The PDK used here is IHP SG13G2 with a modified .lib file: the timing, capacitance and power values were changed, while the .lef, .gds and wire RC files are unchanged. All results below are for the modified .lib, and differ from what the original PDK gives.

$ cat config.mk
export PLATFORM = ihp-sg13g2
export DESIGN_NAME = pmp_region_encoder
export DESIGN_NICKNAME = d
export VERILOG_FILES = /design/src/rtl/pmp_pkg.sv /design/src/rtl/pmp_mode_classify.sv /design/src/rtl/pmp_region_encoder.sv
export SDC_FILE = /design/constraint.sdc
export NUM_CORES = 1
export LEC_CHECK = 0
export BUFFER_PORTS_ARGS = -buffer_cell sg13g2_buf_2
export CELL_PAD_IN_SITES_DETAIL_PLACEMENT = 1
export CELL_PAD_IN_SITES_GLOBAL_PLACEMENT = 1
export CORE_ASPECT_RATIO = 1.1
export CORE_UTILIZATION = 44
export CTS_CLUSTER_SIZE = 7
export DETAILED_ROUTE_END_ITERATION = 10
export GPL_ROUTABILITY_DRIVEN = 1
export HOLD_SLACK_MARGIN = 0.05
export LIB_FILES = /design/modified/sg13g2_stdcell_typ_1p20V_25C.lib
export PLACE_DENSITY = 0.85
export SETUP_SLACK_MARGIN = 0.05
export SLEW_MARGIN = 10
export SYNTH_ARGS = -nofsm -noshare
export SYNTH_HDL_FRONTEND = slang
export SYNTH_SLANG_ARGS = --single-unit
$ cat constraint.sdc
create_clock -name clk -period 4.75 [get_ports clk]
set_input_delay 0.95 -clock clk [delete_from_list [all_inputs] [get_ports clk]]
set_output_delay 0.95 -clock clk [all_outputs]
set_load 0.01 [all_outputs]
$ cat src/rtl/pmp_pkg.sv
// pmp_pkg: shared PMP A-modes, cfg-byte layout, CSR bases, error codes and encoder states
package pmp_pkg;
    typedef enum logic [1:0] {
        A_OFF   = 2'd0,
        A_TOR   = 2'd1,
        A_NA4   = 2'd2,
        A_NAPOT = 2'd3
    } a_mode_e;
    typedef enum logic [1:0] {
        ERR_OK     = 2'd0,
        ERR_LOCKED = 2'd1,
        ERR_ALIGN  = 2'd2,
        ERR_RANGE  = 2'd3
    } err_e;
    typedef enum logic [2:0] {
        S_IDLE,
        S_CLASSIFY,
        S_WR_LO,
        S_WR_ADDR,
        S_WR_CFG,
        S_RESP
    } state_e;
    typedef struct packed {
        logic       l;
        logic [1:0] rsvd;
        a_mode_e    a;
        logic [2:0] xwr;
    } cfg_byte_t;
    localparam logic [11:0] CSR_PMPCFG_BASE  = 12'h3A0;
    localparam logic [11:0] CSR_PMPADDR_BASE = 12'h3B0;
    function automatic logic [7:0] pack_cfg(input logic l, input a_mode_e a, input logic [2:0] xwr);
        cfg_byte_t c;
        c = '{l: l, rsvd: 2'b00, a: a, xwr: xwr};
        return c;
    endfunction
endpackage

$ cat src/rtl/pmp_mode_classify.sv
// pmp_mode_classify: picks the A-mode, error code and pmpaddr encodings for a region descriptor
module pmp_mode_classify
    import pmp_pkg::*;
#(
    parameter int NUM_ENTRIES = 16,
    parameter int IDX_W       = $clog2(NUM_ENTRIES)
) (
    input  logic [IDX_W-1:0]       idx,
    input  logic [31:0]            base,
    input  logic [31:0]            len,
    input  logic [NUM_ENTRIES-1:0] locks,
    output a_mode_e                mode,
    output err_e                   err,
    output logic                   need_lo,
    output logic [31:0]            addr_lo,
    output logic [31:0]            addr_hi
);
    logic [32:0] sum;
    logic pow2, napot, tor, overflow, misaligned, bad_tor0, locked;
    always_comb begin
        sum        = {1'b0, base} + {1'b0, len};
        pow2       = (len != 32'd0) && ((len & (len - 32'd1)) == 32'd0);
        napot      = pow2 && (len >= 32'd8) && ((base & (len - 32'd1)) == 32'd0);
        mode       = (len == 32'd4) ? A_NA4 : napot ? A_NAPOT : A_TOR;
        tor        = mode == A_TOR;
        overflow   = sum[32] && (sum[31:0] != 32'd0);
        misaligned = (len == 32'd0) || (len[1:0] != 2'd0) || (base[1:0] != 2'd0);
        bad_tor0   = tor && (idx == '0) && (base != 32'd0);
        locked     = locks[idx] || (tor && (idx != '0) && locks[idx - IDX_W'(1)]);
        err        = misaligned ? ERR_ALIGN : (overflow || bad_tor0) ? ERR_RANGE : locked ? ERR_LOCKED : ERR_OK;
        need_lo    = tor && (idx != '0);
        addr_lo    = base >> 2;
        addr_hi    = (mode == A_NAPOT) ? ((base >> 2) | ((len >> 3) - 32'd1)) : tor ? {1'b0, sum[32:2]} : (base >> 2);
    end
endmodule

$ cat src/rtl/pmp_region_encoder.sv
// pmp_region_encoder: turns region descriptors into sequenced pmpaddr/pmpcfg CSR writes with a lock-aware cfg shadow
module pmp_region_encoder
    import pmp_pkg::*;
#(
    parameter int NUM_ENTRIES = 16,
    parameter int IDX_W       = $clog2(NUM_ENTRIES)
) (
    input  logic             clk,
    input  logic             rst_n,
    input  logic             req_valid,
    output logic             req_ready,
    input  logic [IDX_W-1:0] req_idx,
    input  logic [31:0]      req_base,
    input  logic [31:0]      req_len,
    input  logic [2:0]       req_perm,
    input  logic             req_lock,
    output logic             wr_valid,
    input  logic             wr_ready,
    output logic [11:0]      wr_addr,
    output logic [31:0]      wr_data,
    output logic             rsp_valid,
    output logic [1:0]       rsp_err,
    output logic [1:0]       rsp_mode
);
    state_e state;
    logic [IDX_W-1:0] idx;
    logic [31:0] base, len;
    logic [2:0] perm;
    logic lock;
    logic [7:0] shadow [NUM_ENTRIES];
    logic [NUM_ENTRIES-1:0] locks;
    a_mode_e mode;
    err_e err;
    logic need_lo, hs;
    logic [31:0] addr_lo, addr_hi, cfg_word;
    logic [7:0] cfg_byte;

    pmp_mode_classify #(.NUM_ENTRIES(NUM_ENTRIES), .IDX_W(IDX_W)) u_classify (
        .idx     (idx),
        .base    (base),
        .len     (len),
        .locks   (locks),
        .mode    (mode),
        .err     (err),
        .need_lo (need_lo),
        .addr_lo (addr_lo),
        .addr_hi (addr_hi)
    );

    assign req_ready = state == S_IDLE;
    assign hs        = wr_valid && wr_ready;

    always_comb begin
        for (int i = 0; i < NUM_ENTRIES; i++) locks[i] = shadow[i][7];
        cfg_byte = pack_cfg(lock, mode, perm);
        for (int i = 0; i < 4; i++)
            cfg_word[8*i +: 8] = (2'(i) == idx[1:0]) ? cfg_byte : shadow[{idx[IDX_W-1:2], 2'(i)}];
    end

    always_ff @(posedge clk) begin
        if (!rst_n) begin
            state     <= S_IDLE;
            wr_valid  <= 1'b0;
            wr_addr   <= '0;
            wr_data   <= '0;
            rsp_valid <= 1'b0;
            rsp_err   <= '0;
            rsp_mode  <= '0;
            idx       <= '0;
            base      <= '0;
            len       <= '0;
            perm      <= '0;
            lock      <= 1'b0;
            for (int i = 0; i < NUM_ENTRIES; i++) shadow[i] <= '0;
        end else begin
            rsp_valid <= 1'b0;
            case (state)
                S_IDLE: if (req_valid) begin
                    idx   <= req_idx;
                    base  <= req_base;
                    len   <= req_len;
                    perm  <= req_perm;
                    lock  <= req_lock;
                    state <= S_CLASSIFY;
                end
                S_CLASSIFY: if (err != ERR_OK) begin
                    state     <= S_RESP;
                    rsp_valid <= 1'b1;
                    rsp_err   <= err;
                    rsp_mode  <= A_OFF;
                end else begin
                    state    <= need_lo ? S_WR_LO : S_WR_ADDR;
                    wr_valid <= 1'b1;
                    wr_addr  <= CSR_PMPADDR_BASE + 12'(need_lo ? idx - IDX_W'(1) : idx);
                    wr_data  <= need_lo ? addr_lo : addr_hi;
                end
                S_WR_LO: if (hs) begin
                    state   <= S_WR_ADDR;
                    wr_addr <= CSR_PMPADDR_BASE + 12'(idx);
                    wr_data <= addr_hi;
                end
                S_WR_ADDR: if (hs) begin
                    state   <= S_WR_CFG;
                    wr_addr <= CSR_PMPCFG_BASE + 12'(idx >> 2);
                    wr_data <= cfg_word;
                end
                S_WR_CFG: if (hs) begin
                    state       <= S_RESP;
                    wr_valid    <= 1'b0;
                    shadow[idx] <= cfg_byte;
                    rsp_valid   <= 1'b1;
                    rsp_err     <= ERR_OK;
                    rsp_mode    <= mode;
                end
                default: state <= S_IDLE;
            endcase
        end
    end
endmodule

$ cat ihp-sg13g2_excerpts/config.mk
# Some lines of ihp-sg13g2/config.mk
# A value set with ?= is a default, which the design's own settings replace.
export DONT_USE_CELLS += \
sg13g2_lgcp_1 \
sg13g2_sighold \
sg13g2_slgcp_1 \
sg13g2_dfrbp_2
export IO_PLACER_V ?= Metal2
export IO_PLACER_H ?= Metal3
export MIN_ROUTING_LAYER    ?= Metal2
export MAX_ROUTING_LAYER    ?= Metal5
$ cat ihp-sg13g2_excerpts/tech.lef
# Some lines of ihp-sg13g2/lef/sg13g2_tech.lef
LAYER Metal1
  TYPE ROUTING ;
  DIRECTION HORIZONTAL ;
  PITCH 0.42 ;
  WIDTH 0.16 ;
END Metal1
LAYER Metal2
  TYPE ROUTING ;
  DIRECTION VERTICAL ;
  PITCH 0.48 ;
  WIDTH 0.20 ;
END Metal2
LAYER Metal3
  TYPE ROUTING ;
  DIRECTION HORIZONTAL ;
  PITCH 0.42 ;
  WIDTH 0.20 ;
END Metal3
LAYER Metal4
  TYPE ROUTING ;
  DIRECTION VERTICAL ;
  PITCH 0.48 ;
  WIDTH 0.20 ;
END Metal4
LAYER Metal5
  TYPE ROUTING ;
  DIRECTION HORIZONTAL ;
  PITCH 0.42 ;
  WIDTH 0.20 ;
END Metal5
# Some lines of ihp-sg13g2/lef/sg13g2_stdcell.lef
SITE CoreSite
  CLASS CORE ;
  SIZE 0.48 BY 3.78 ;
END CoreSite
$ cat ihp-sg13g2_excerpts/setRC.tcl
# Some lines of ihp-sg13g2/setRC.tcl
# kohm/um and pF/um, for estimates until the routed wires are extracted.
set_layer_rc -layer Metal2 -resistance 2.53519E-03 -capacitance 1.69121E-04
set_layer_rc -layer Metal3 -resistance 1.54329E-03 -capacitance 1.82832E-04
set_layer_rc -layer Metal4 -resistance 6.31424E-04 -capacitance 1.66454E-04
set_layer_rc -layer Metal5 -resistance 6.84051E-04 -capacitance 8.57431E-05
set_wire_rc -signal -resistance 2.07259E-03 -capacitance 1.73072E-04
set_wire_rc -clock -resistance 2.48603E-03 -capacitance 1.44812E-04
$ cat ihp-sg13g2_excerpts/modified/cells.lib
/* modified .lib (not the original values) */
/* Excerpt of the modified library that the flow read. It holds, for a selection of cell families,
   the type with the most instances after synthesis. It also covers part of the worst setup path
   after synthesis. Delay tables are given for some arcs of that path, cut to the rows and columns
   near its slews and loads. Of an arc's conditions, only those that set its delay on the path are
   kept. Further tables are examples, with their first few index points only. Everything else is
   left out. */
/* /design/modified/sg13g2_stdcell_typ_1p20V_25C.lib (modified) */
library (sg13g2_stdcell_typ_1p20V_25C) {
  delay_model : table_lookup;
  capacitive_load_unit (1,pf);
  leakage_power_unit : "1pW";
  time_unit : "1ns";
  voltage_unit : "1V";
  nom_voltage : 1.2;
  power_lut_template (POWER_7x7ds1) {
    variable_1 : input_transition_time;
    variable_2 : total_output_net_capacitance;
  }
  lu_table_template (TIMING_DELAY_7x7ds1) {
    variable_1 : input_net_transition;
    variable_2 : total_output_net_capacitance;
  }
  power_lut_template (passive_POWER_7x1ds1) {
    variable_1 : input_transition_time;
  }
  cell (sg13g2_a21oi_1) {
    area : 9.072;
    cell_leakage_power : 85.8578;
    pin (Y) {
      direction : "output";
      function : "!((A1*A2)+B1)";
      max_capacitance : 0.3;
      timing () {
        related_pin : "A1";
        timing_sense : negative_unate;
        timing_type : combinational;
        cell_rise (TIMING_DELAY_7x7ds1) {
          index_1 ("0.0186, 0.0966, 0.174");
          index_2 ("0.001, 0.0234, 0.039");
          values ( \
            "0.0295534, 0.112583, 0.169304", \
            "0.0457681, 0.133032, 0.19002", \
            "0.0546441, 0.150225, 0.207938" \
          );
        }
      }
    }
    pin (A1) {
      direction : "input";
      capacitance : 0.00301392;
    }
    pin (A2) {
      direction : "input";
      capacitance : 0.00304949;
    }
    pin (B1) {
      direction : "input";
      capacitance : 0.00287829;
    }
  }
  cell (sg13g2_and2_1) {
    area : 9.072;
    cell_leakage_power : 134.858;
    pin (X) {
      direction : "output";
      function : "(A*B)";
      max_capacitance : 0.3;
    }
    pin (A) {
      direction : "input";
      capacitance : 0.00259341;
    }
    pin (B) {
      direction : "input";
      capacitance : 0.00258684;
    }
  }
  cell (sg13g2_and4_1) {
    area : 14.5152;
    pin (X) {
      direction : "output";
      function : "(A*B*C*D)";
      max_capacitance : 0.3;
      timing () {
        related_pin : "C";
        timing_sense : positive_unate;
        timing_type : combinational;
        cell_rise (TIMING_DELAY_7x7ds1) {
          index_1 ("0.0186, 0.0966");
          index_2 ("0.001, 0.0234");
          values ( \
            "0.113969, 0.183869", \
            "0.137747, 0.207891" \
          );
        }
      }
    }
    pin (A) {
      direction : "input";
      capacitance : 0.00241717;
    }
    pin (B) {
      direction : "input";
      capacitance : 0.00254571;
    }
    pin (C) {
      direction : "input";
      capacitance : 0.00254101;
    }
    pin (D) {
      direction : "input";
      capacitance : 0.00254913;
    }
  }
  cell (sg13g2_buf_1) {
    area : 7.2576;
    cell_leakage_power : 134.587;
    pin (X) {
      direction : "output";
      function : "A";
      max_capacitance : 0.3;
      timing () {
        related_pin : "A";
        timing_sense : positive_unate;
        timing_type : combinational;
        cell_fall (TIMING_DELAY_7x7ds1) {
          index_1 ("0.0186, 0.0966");
          index_2 ("0.001, 0.0234, 0.039");
          values ( \
            "0.0331999, 0.0679713, 0.0899476", \
            "0.0538532, 0.0895457, 0.111564" \
          );
        }
      }
    }
    pin (A) {
      direction : "input";
      capacitance : 0.00262553;
    }
  }
  cell (sg13g2_dfrbpq_1) {
    area : 48.9888;
    cell_leakage_power : 566.673;
    pin (Q) {
      direction : "output";
      function : "IQ";
      max_capacitance : 0.3;
      timing () {
        related_pin : "CLK";
        timing_sense : non_unate;
        timing_type : rising_edge;
        cell_rise (TIMING_DELAY_7x7ds1) {
          index_1 ("0.0186, 0.0966, 0.174");
          index_2 ("0.001, 0.0234");
          values ( \
            "0.0859716, 0.121856", \
            "0.106636, 0.142836", \
            "0.120754, 0.156888" \
          );
        }
      }
    }
    pin (CLK) {
      direction : "input";
      capacitance : 0.00265889;
      internal_power () {
        rise_power (passive_POWER_7x1ds1) {
          index_1 ("0.0186, 0.0966, 0.174");
          values ( \
            "0.0163493, 0.0157775, 0.0158166" \
          );
        }
      }
    }
    pin (D) {
      direction : "input";
      capacitance : 0.00136284;
    }
    pin (RESET_B) {
      direction : "input";
      capacitance : 0.00488319;
    }
    ff (IQ,IQN) {
      clear : "RESET_B'";
      clocked_on : "CLK";
      next_state : "D";
    }
  }
  cell (sg13g2_inv_1) {
    area : 5.4432;
    cell_leakage_power : 80.0141;
    pin (Y) {
      direction : "output";
      function : "!(A)";
      max_capacitance : 0.3;
      timing () {
        related_pin : "A";
        timing_sense : negative_unate;
        timing_type : combinational;
        cell_rise (TIMING_DELAY_7x7ds1) {
          index_1 ("0.0186, 0.0966");
          index_2 ("0.001, 0.0234");
          values ( \
            "0.0108993, 0.0449954", \
            "0.0211117, 0.0675109" \
          );
        }
      }
    }
    pin (A) {
      direction : "input";
      capacitance : 0.00321154;
    }
  }
  cell (sg13g2_mux2_1) {
    area : 18.144;
    cell_leakage_power : 305.46;
    pin (X) {
      direction : "output";
      function : "(!S*A0)+(S*A1)";
      max_capacitance : 0.3;
      timing () {
        related_pin : "A0";
        timing_sense : positive_unate;
        timing_type : combinational;
        cell_rise (TIMING_DELAY_7x7ds1) {
          index_1 ("0.0186, 0.0966");
          index_2 ("0.001, 0.0234");
          values ( \
            "0.0458799, 0.0868911", \
            "0.0665036, 0.107708" \
          );
        }
      }
      internal_power () {
        related_pin : "S";
        rise_power (POWER_7x7ds1) {
          index_1 ("0.0186, 0.0966, 0.174");
          index_2 ("0.001, 0.0234, 0.039");
          values ( \
            "0.0158843, 0.0165504, 0.0165985", \
            "0.0157245, 0.0163568, 0.016459", \
            "0.0156699, 0.0161783, 0.0162861" \
          );
        }
      }
    }
    pin (A0) {
      direction : "input";
      capacitance : 0.00280836;
    }
    pin (A1) {
      direction : "input";
      capacitance : 0.00291346;
    }
    pin (S) {
      direction : "input";
      capacitance : 0.00510081;
    }
  }
  cell (sg13g2_nand3_1) {
    area : 9.072;
    cell_leakage_power : 80.21;
    pin (Y) {
      direction : "output";
      function : "!(A*B*C)";
      max_capacitance : 0.3;
      timing () {
        related_pin : "C";
        timing_sense : negative_unate;
        timing_type : combinational;
        cell_rise (TIMING_DELAY_7x7ds1) {
          index_1 ("0.0186, 0.0966");
          index_2 ("0.001, 0.0234, 0.039");
          values ( \
            "0.0216568, 0.0661669, 0.0962143", \
            "0.04261, 0.0963185, 0.126991" \
          );
        }
        cell_fall (TIMING_DELAY_7x7ds1) {
          index_1 ("0.0186, 0.0966");
          index_2 ("0.001, 0.0234, 0.039");
          values ( \
            "0.0394343, 0.132834, 0.196956", \
            "0.0571961, 0.154396, 0.218862" \
          );
        }
      }
    }
    pin (A) {
      direction : "input";
      capacitance : 0.0025054;
    }
    pin (B) {
      direction : "input";
      capacitance : 0.00261826;
    }
    pin (C) {
      direction : "input";
      capacitance : 0.00259188;
    }
  }
  cell (sg13g2_nor2_1) {
    area : 7.2576;
    cell_leakage_power : 118.581;
    pin (Y) {
      direction : "output";
      function : "!(A+B)";
      max_capacitance : 0.3;
      timing () {
        related_pin : "A";
        timing_sense : negative_unate;
        timing_type : combinational;
        cell_rise (TIMING_DELAY_7x7ds1) {
          index_1 ("0.0186, 0.0966");
          index_2 ("0.001, 0.0234");
          values ( \
            "0.029783, 0.122771", \
            "0.0465835, 0.144868" \
          );
        }
      }
    }
    pin (A) {
      direction : "input";
      capacitance : 0.00383126;
    }
    pin (B) {
      direction : "input";
      capacitance : 0.00367802;
    }
  }
  cell (sg13g2_o21ai_1) {
    area : 9.072;
    cell_leakage_power : 119.042;
    pin (Y) {
      direction : "output";
      function : "!((A1+A2)*B1)";
      max_capacitance : 0.3;
      timing () {
        related_pin : "B1";
        timing_sense : negative_unate;
        timing_type : combinational;
        when : "(!A1 * A2)";
        cell_fall (TIMING_DELAY_7x7ds1) {
          index_1 ("0.0186, 0.0966");
          index_2 ("0.001, 0.0234");
          values ( \
            "0.0198461, 0.0815237", \
            "0.0333572, 0.107188" \
          );
        }
      }
      internal_power () {
        related_pin : "B1";
        rise_power (POWER_7x7ds1) {
          index_1 ("0.0186, 0.0966, 0.174");
          index_2 ("0.001, 0.0234");
          values ( \
            "0.00212315, 0.002767", \
            "0.00193088, 0.00247109", \
            "0.00211677, 0.00228974" \
          );
        }
      }
    }
    pin (A1) {
      direction : "input";
      capacitance : 0.00340527;
    }
    pin (A2) {
      direction : "input";
      capacitance : 0.00337401;
    }
    pin (B1) {
      direction : "input";
      capacitance : 0.00324173;
    }
  }
  cell (sg13g2_or2_1) {
    area : 9.072;
    cell_leakage_power : 162.002;
    pin (X) {
      direction : "output";
      function : "(A+B)";
      max_capacitance : 0.3;
      timing () {
        related_pin : "A";
        timing_sense : positive_unate;
        timing_type : combinational;
        cell_rise (TIMING_DELAY_7x7ds1) {
          index_1 ("0.0186, 0.0966");
          index_2 ("0.001, 0.0234, 0.039");
          values ( \
            "0.032129, 0.0697344, 0.0944912", \
            "0.0533123, 0.091216, 0.116003" \
          );
        }
      }
    }
    pin (A) {
      direction : "input";
      capacitance : 0.0025675;
    }
    pin (B) {
      direction : "input";
      capacitance : 0.002389;
    }
  }
  cell (sg13g2_tiehi) {
    area : 7.2576;
    cell_leakage_power : 44.7109;
    pin (L_HI) {
      direction : "output";
      function : "1";
    }
  }
  cell (sg13g2_xnor2_1) {
    area : 14.5152;
    cell_leakage_power : 183.081;
    pin (Y) {
      direction : "output";
      function : "!(A^B)";
      max_capacitance : 0.3;
      timing () {
        related_pin : "A";
        timing_sense : non_unate;
        timing_type : combinational;
        cell_rise (TIMING_DELAY_7x7ds1) {
          index_1 ("0.0186, 0.0966");
          index_2 ("0.001, 0.0234, 0.039");
          values ( \
            "0.0391652, 0.134219, 0.19897", \
            "0.0589952, 0.15738, 0.222393" \
          );
        }
      }
    }
    pin (A) {
      direction : "input";
      capacitance : 0.00584666;
    }
    pin (B) {
      direction : "input";
      capacitance : 0.00529184;
    }
  }
}
The following results are with the modified .lib, not the original.
# After elaboration in Yosys (flattened, before gate mapping)
# Memories as Yosys holds them, arrays and structs flattened. A register that Yosys moved wholly into a read port is not among the register bits.
# Cells that the tools add are included.
[totals]
mem_bits_rw = 96
in_bits = 76
n_memories = 1
elab_cells = 136
output_inout_bits = 51
ff_bits = 125
[classes]
reduce_logical = 34
n_bitwise = 3
n_addsub = 8
mux = 59
n_eq_ne = 16
n_lt_le_gt_ge = 3
[mem_list]
columns = ["memory", "words", "word_bits", "rd", "rd_clocked_by_memory_dff", "write_ports", "line", "source"]
rows = [
  ["shadow", 16, 6, 20, 4, 16, "pmp_region_encoder.sv:30", "logic [7:0] shadow [NUM_ENTRIES];"],
]
[ops]
columns = ["operator", "count"]
rows = [
  ["$mux W32", 5],
  ["$logic_not A32 Y1", 3],
  ["$pmux W32 S3", 1],
  ["$reduce_bool A32 Y1", 3],
  ["$and A32 B32 Y32", 2],
  ["$mux W12", 4],
  ["$mux W4", 9],
  ["$pmux W12 S3", 1],
  ["$add A32 B32 Y33", 1],
  ["$eq A32 B3 Y1 const B", 1],
  ["$ge A32 B4 Y1 const B", 1],
  ["$mux W8", 4],
  ["$or A30 B32 Y32", 1],
  ["$sub A32 B1 Y32 const B", 1],
  ["$mux W31", 1],
  ["$sub A29 B1 Y30 const B", 1],
  ["$mux W2", 8],
  ["$mux W3", 5],
  ["$pmux W3 S5", 1],
  ["$mux W1", 13],
  ["$add A10 B12 Y12 const A", 1],
  ["$ne A2 B2 Y1 const B", 6],
  ["$add A10 B2 Y11 const A", 1],
  ["$add A10 B4 Y11 const A", 1],
  ["other kinds (26)", 48],
]

# Longest topological paths before layout
[logic_depth]
word_depth = 18
depth_mapped = 20
depth_no_buf = 12

# Modules after synthesis
# Synthesis repeated with hierarchy kept, for this count alone.
[hier_totals]
hier_cells = 2179
hier_area_um2 = 30348.4
[by_module_without_submodules]
columns = ["module", "cells_each", "n_inst", "area_per_inst_um2", "seq_area_each_um2"]
rows = [
  ["pmp_region_encoder", 1313, 1, 21707.4, 10630.6],
  ["pmp_mode_classify", 866, 1, 8640.9, 0.0],
]

# Least setup slack after synthesis
# No wires, ideal clock.
[synth_path]
path_type = "input to register"
startpoint = "input port wr_ready"
endpoint = "memory shadow[12][1] (netlist bit)"
t_arrival_ns = 1.498
n_path_buf = 3
slack_ns = 3.187
setup_ns = 0.066
required_ns = 4.684
stages = 9
cell_sequence = "and4_1 -> nand2_1 -> buf_1 -> nor2_1 -> nand3_1 -> buf_1 -> buf_1 -> nand3_1 -> o21ai_1"
[synth_lines]
columns = ["item", "line", "source"]
rows = [
  ["start, declared", "pmp_region_encoder.sv:18", "input logic wr_ready,"],
  ["end, declared", "pmp_region_encoder.sv:30", ""],
]

# Worst setup path in the final report
[layout_path]
startpoint = "register len[3]"
endpoint = "register wr_data[11]"
[layout_between]
elab_chain_len = 18
elab_cells_between_ends = 43
classes_between = "3 x add/sub; 1 x order compare; 4 x eq/ne; 13 x mux; 3 x bitwise; 19 x reduce/logical"
[layout_rtl]
columns = ["item", "line", "source"]
rows = [
  ["start, declared", "pmp_region_encoder.sv:27", "logic [31:0] base, len;"],
  ["start signal, assigned", "pmp_region_encoder.sv:81", "len <= req_len;"],
  ["$sub A32 B1 Y32", "pmp_mode_classify.sv:22, pmp_mode_classify.sv:23", ""],
  ["$and A32 B32 Y32", "pmp_mode_classify.sv:22", "pow2 = (len != 32'd0) && ((len & (len - 32'd1)) == 32'd0);"],
  ["$logic_not A32 Y1", "pmp_mode_classify.sv:22", ""],
  ["$logic_and A1 B1 Y1", "pmp_mode_classify.sv:22", ""],
  ["$logic_and A1 B1 Y1 (2 in a row)", "pmp_mode_classify.sv:23", "napot = pow2 && (len >= 32'd8) && ((base & (len - 32'd1)) == 32'd0);"],
  ["$mux W2 (2 in a row)", "pmp_mode_classify.sv:24", "mode = (len == 32'd4) ? A_NA4 : napot ? A_NAPOT : A_TOR;"],
  ["$eq A2 B1 Y1", "pmp_mode_classify.sv:25", "tor = mode == A_TOR;"],
  ["$logic_and A1 B1 Y1", "pmp_mode_classify.sv:29, pmp_mode_classify.sv:31", ""],
  ["$logic_and A1 B1 Y1", "pmp_mode_classify.sv:29", "locked = locks[idx] || (tor && (idx != '0) && locks[idx - IDX_W'(1)]);"],
  ["$logic_or A1 B1 Y1", "pmp_mode_classify.sv:29", ""],
  ["$mux W1", "pmp_mode_classify.sv:30", "err = misaligned ? ERR_ALIGN : (overflow || bad_tor0) ? ERR_RANGE : locked ? ERR_LOCKED : ERR_OK;"],
  ["$mux W2 (2 in a row)", "pmp_mode_classify.sv:30", ""],
  ["$reduce_bool A2 Y1", "pmp_region_encoder.sv:86", "S_CLASSIFY: if (err != ERR_OK) begin"],
  ["$ne A2 B2 Y1 (no line)", "--", ""],
  ["$reduce_and A4 Y1 (no line)", "--", ""],
  ["end signal, assigned", "pmp_region_encoder.sv:95", "wr_data <= need_lo ? addr_lo : addr_hi;"],
  ["end signal, assigned", "pmp_region_encoder.sv:100", "wr_data <= addr_hi;"],
  ["end signal, assigned", "pmp_region_encoder.sv:105", "wr_data <= cfg_word;"],
  ["end, declared", "pmp_region_encoder.sv:20", "output logic [31:0] wr_data,"],
]
# Parallel ways exist; a longest one is shown, timed or not. The select of a mux whose other input is x is not followed.
# A chain may end at the register's enable or synchronous reset.

# Use of the excerpt's cells after synthesis
[synth_cells_by_type]
columns = ["lib_cell", "count", "area_um2"]
rows = [
  ["o21ai_1", 261, 2367.8],
  ["dfrbpq_1", 217, 10630.6],
  ["buf_1", 173, 1255.6],
  ["nand3_1", 171, 1551.3],
  ["and2_1", 136, 1233.8],
  ["nor2_1", 125, 907.2],
  ["a21oi_1", 93, 843.7],
  ["mux2_1", 87, 1578.5],
  ["inv_1", 63, 342.9],
  ["xnor2_1", 46, 667.7],
  ["or2_1", 23, 208.7],
  ["and4_1", 19, 275.8],
  ["tiehi", 1, 7.3],
  ["types not in the excerpt (29)", 758, 9701.3],
  ["total", 2173, 31572.1],
]

# Worst setup path after synthesis, arc by arc
# No wires, ideal clock.
[synth_path_start]
path_type = "input to register"
port_arrival_ns = 0.9500
[synth_path_arcs]
columns = ["lib_cell", "pins", "edges", "in_slew_ns", "fanout", "load_pF", "cell_delay_ns"]
rows = [
  ["and4_1", "C->X", "rise->rise", 0.0000, 2, 0.0062, 0.1245],
  ["nand2_1", "B->Y", "rise->fall", 0.0433, 1, 0.0026, 0.0343],
  ["buf_1", "A->X", "fall->fall", 0.0237, 7, 0.0214, 0.0662],
  ["nor2_1", "A->Y", "fall->rise", 0.0466, 4, 0.0105, 0.0760],
  ["nand3_1", "C->Y", "rise->fall", 0.0769, 1, 0.0026, 0.0596],
  ["buf_1", "A->X", "fall->fall", 0.0401, 3, 0.0076, 0.0492],
  ["buf_1", "A->X", "fall->fall", 0.0215, 10, 0.0293, 0.0771],
  ["nand3_1", "C->Y", "fall->rise", 0.0614, 1, 0.0033, 0.0383],
  ["o21ai_1", "B1->Y", "rise->fall", 0.0288, 1, 0.0014, 0.0227],
]
[synth_path_end]
t_arrival_ns = 1.4978
required_ns = 4.6844
slack_ns = 3.1867

The following results are with the modified .lib, not the original.
==> impl_metrics.ini <==
[run_status]
status = complete, no violations

[clocking]
h-tree-depth = 3
cts_setup_buffers = 0
cts_tree = built
cts.sinks = 217
cts_resized = 0
cts-root-buf = buf_8
ctsHoldBuffers = 0
cts_buffers = 40
clk_latency_ns = 0.19
clkTransAtPathRegs_ns = 0.02
cts.path.max_buffers = 3

[timing]
period_share = 0.517
tightest_slew_ns = 0.441
whs_ns = 0.158
rsz0062_at_grt = no
maxSlewHeadroom = 0.824
hold_viol_final = 0
drv_fanout = 0
drv_slew = 0
setup_violations = 0
finClkSkew_ns = 0.0115
final.setup.tns_ns = 0
fin_crit_ns = 2.46
max_freq_mhz = 407

[grt]
gr-total-overflow = 0
grt_pass1_wl_mm = 128
grt_pass1_vias = 17200
grt_max_degree = 9
grt_usage = 0.118
antenna_found_initial = 0

[setup_path]
rr_startpoint = len[3]
worstSetupStartpoint = len[3]
start_kind = flip-flop
critPathMaxFanout = 8
cpMaxStageDelayCell = nor4_1
critical_path_buf_inv_count = 9
cp.required_ns = 4.87
worstPathCellList = buf_1 -> or3_1 -> nor4_1 -> buf_1 -> nand3_1 -> a22oi_1 -> nand4_1 -> nor4_2 -> buf_1 -> nor2_2 -> a21oi_2 -> nor2b_2 -> buf_1 -> buf_1 -> buf_1 -> buf_1 -> buf_1 -> buf_1 -> a21o_1 -> nand3_1
critical_path_class = reg2reg
critPathMaxStageDelay_ns = 0.22
r2r_end = wr_data[11]
worst_path_most_repeated_cell = buf_1
r2r_cells = 20
path_delay_family = simple AND/OR/NAND/NOR gates
arrival_ns = 2.58
cp-end-kind = flip-flop
regToRegSetupSlack_ns = 2.29

[logic_synthesis]
seq_area_frac_synth = 0.337
synthFlopType = dfrbpq_1
synth.distinct_cells = 42
avgSynthCellArea_um2 = 14.5
syn_area_um2 = 31600
synth_top_area_share = 0.337
synth_warnings = 1
ys_ff_latch = 217
synthTopCellsByArea = dfrbpq_1 34%, o21ai_1 7.5%, mux2_1 5.0%
synthCells = 2173
synth_top_area_cell = dfrbpq_1

[finish]
layout-drive-gt1-share = 0.0821
antennaDiodeCount = 0
syn2layout_area_growth_pct = 8.85
nets = 2563
final_cells = 2486

[floorplanning]
die-area_um2 = 91800
die-width_um = 290
core_area_um2 = 70300
num_tap_cells = 0
io_pins = 127
rows = 73
die_h_um = 316
start_util = 0.449

[run]
drv_cap = 0

[placement]
io_buffers = 123
dp_hpwl_mm = 68.4
gp_congestion = 0.543
dp.cells = 2445

[routing]
routedWlPerCell_um = 34.0
metal2_length_mm = 43.7
first_pass_iters = 5
wl_metal4_mm = 7.01
totalWireLength_mm = 84.6
drc = 0
vias = 17400
dr_wl_metal3_mm = 33.8
drt_iter0_markers = 1474
viasPerCell = 6.98
ant_nets = 0

[power]
powerDensity_nw_per_um2 = 234
power_mw = 8.04
vdd_ir_drop_max_mv = 4.48
p_leak_nw = 1790

[min_path]
hold_start = shadow[0][4]
hp-class = reg2reg
min_to = shadow[0][4]
hold_path_depth = 2
==> cell type report <==
cell class                      count  area [um^2]
Clock buffer                       41         1660
Fill cell                        5056        36000
Inverter                           63          343
Multi-Input combinational cell   1601        17400
Sequential cell                   217        10600
Tie cell                          220         1600
Timing Repair Buffer              344         2720
==> worst max-delay path by stage <==
| stage | endpoint | slack (ns) | cells after the start |
|---|---|---|---|
| 2_1_floorplan | shadow[12][1] | 3.19 | 9 |
| 3_3_place_gp | wr_data[17] | 2.51 | 20 |
| 3_5_place_dp | wr_data[0] | 2.39 | 20 |
| 4_1_cts | wr_data[0] | 2.38 | 20 |
| 5_1_grt | wr_data[11] | 2.20 | 20 |
| 6_report | wr_data[11] | 2.29 | 20 |
==> sequential cells by signal, summed over array words and instances (netlist names), named ones only <==
register	cells
shadow	96
base	32
len	32
wr_data	32
wr_addr	6
idx	4
perm	3
state	3
rsp_err	2
rsp_mode	2
lock	1
rsp_valid	1
wr_valid	1
==> logic make-up after synthesis <==
group | synth area share
AOI/OAI and AO/OA | 0.167
and+or+nand+nor | 0.268
muxes | 0.0850
xor gates and xnor gates | 0.0322
other | 0.000460
buffers and inverters | 0.111
DFF | 0.337
==> synth_stat cells, types with 21 or more instances <==
library cell / number
nor4_1: 32
dfrbpq_1: 217
xor2_1: 24
buf_8: 29
xnor2_1: 46
a21o_1: 53
buf_4: 33
buf_1: 173
and2_1: 136
nand3_1: 171
nor2_1: 125
or4_1: 21
o21ai_1: 261
a21oi_1: 93
nand4_1: 62
nand2_1: 126
a221oi_1: 44
buf_2: 48
nand2b_1: 38
nor3_1: 57
inv_1: 63
a22oi_1: 56
or2_1: 23
mux2_1: 87
mux4_1: 29
==> per-stage QoR <==
stage | utilization | setup slack, ns | area, um^2
2_1_floorplan | - | 3.19 | 33200
3_3_place_gp | 0.465 | 2.51 | 32700
3_5_place_dp | 0.465 | 2.39 | 32700
4_1_cts | 0.489 | 2.38 | 34400
5_1_grt | 0.489 | 2.20 | 34400
6_report | 0.489 | 2.29 | 34400
==> cell usage in the layout (no fill, tap or decap), drive strengths merged <==
master / n
xor2: 24
buf: 385
nand3: 171
mux2: 87
nand3b: 18
and4: 19
nor2: 131
nand2b: 39
a21oi: 101
nor3: 64
inv: 63
tiehi: 217
a21o: 54
mux4: 29
xnor2: 46
nand4: 62
or3: 11
or4: 21
and3: 11
dfrbpq: 217
nand2: 130
a22oi: 56
tielo: 3
o21ai: 261
nor4: 43
a221oi: 44
nor2b: 20
and2: 136
or2: 23
==> worst register-to-register path: cells and delay by family (launching register included) <==
kind / cells / stage delay (ns)
buf+inv: 9 / 1.00
simple gates: 8 / 1.06
compound gates: 3 / 0.22
flops: 1 / 0.11
==> where the power goes <==
group / total, mW / internal (mW) / switching (mW)
combinational: 1.97 / 0.905 / 1.07
sequential: 4.03 / 3.93 / 0.107
clock: 2.03 / 1.42 / 0.606
==> per-layer routing <==
| metal | track usage | share of wire | vias up |
|---|---|---|---|
| Metal2 | 0.312 | 0.52 | 8244 |
| Metal5 | 0 | 0.0011 | - |
| Metal4 | 0.0135 | 0.083 | 12 |
| Metal3 | 0.166 | 0.40 | 814 |
| Metal1 | - | - | 8292 |
(Power assumes the default switching activity.)
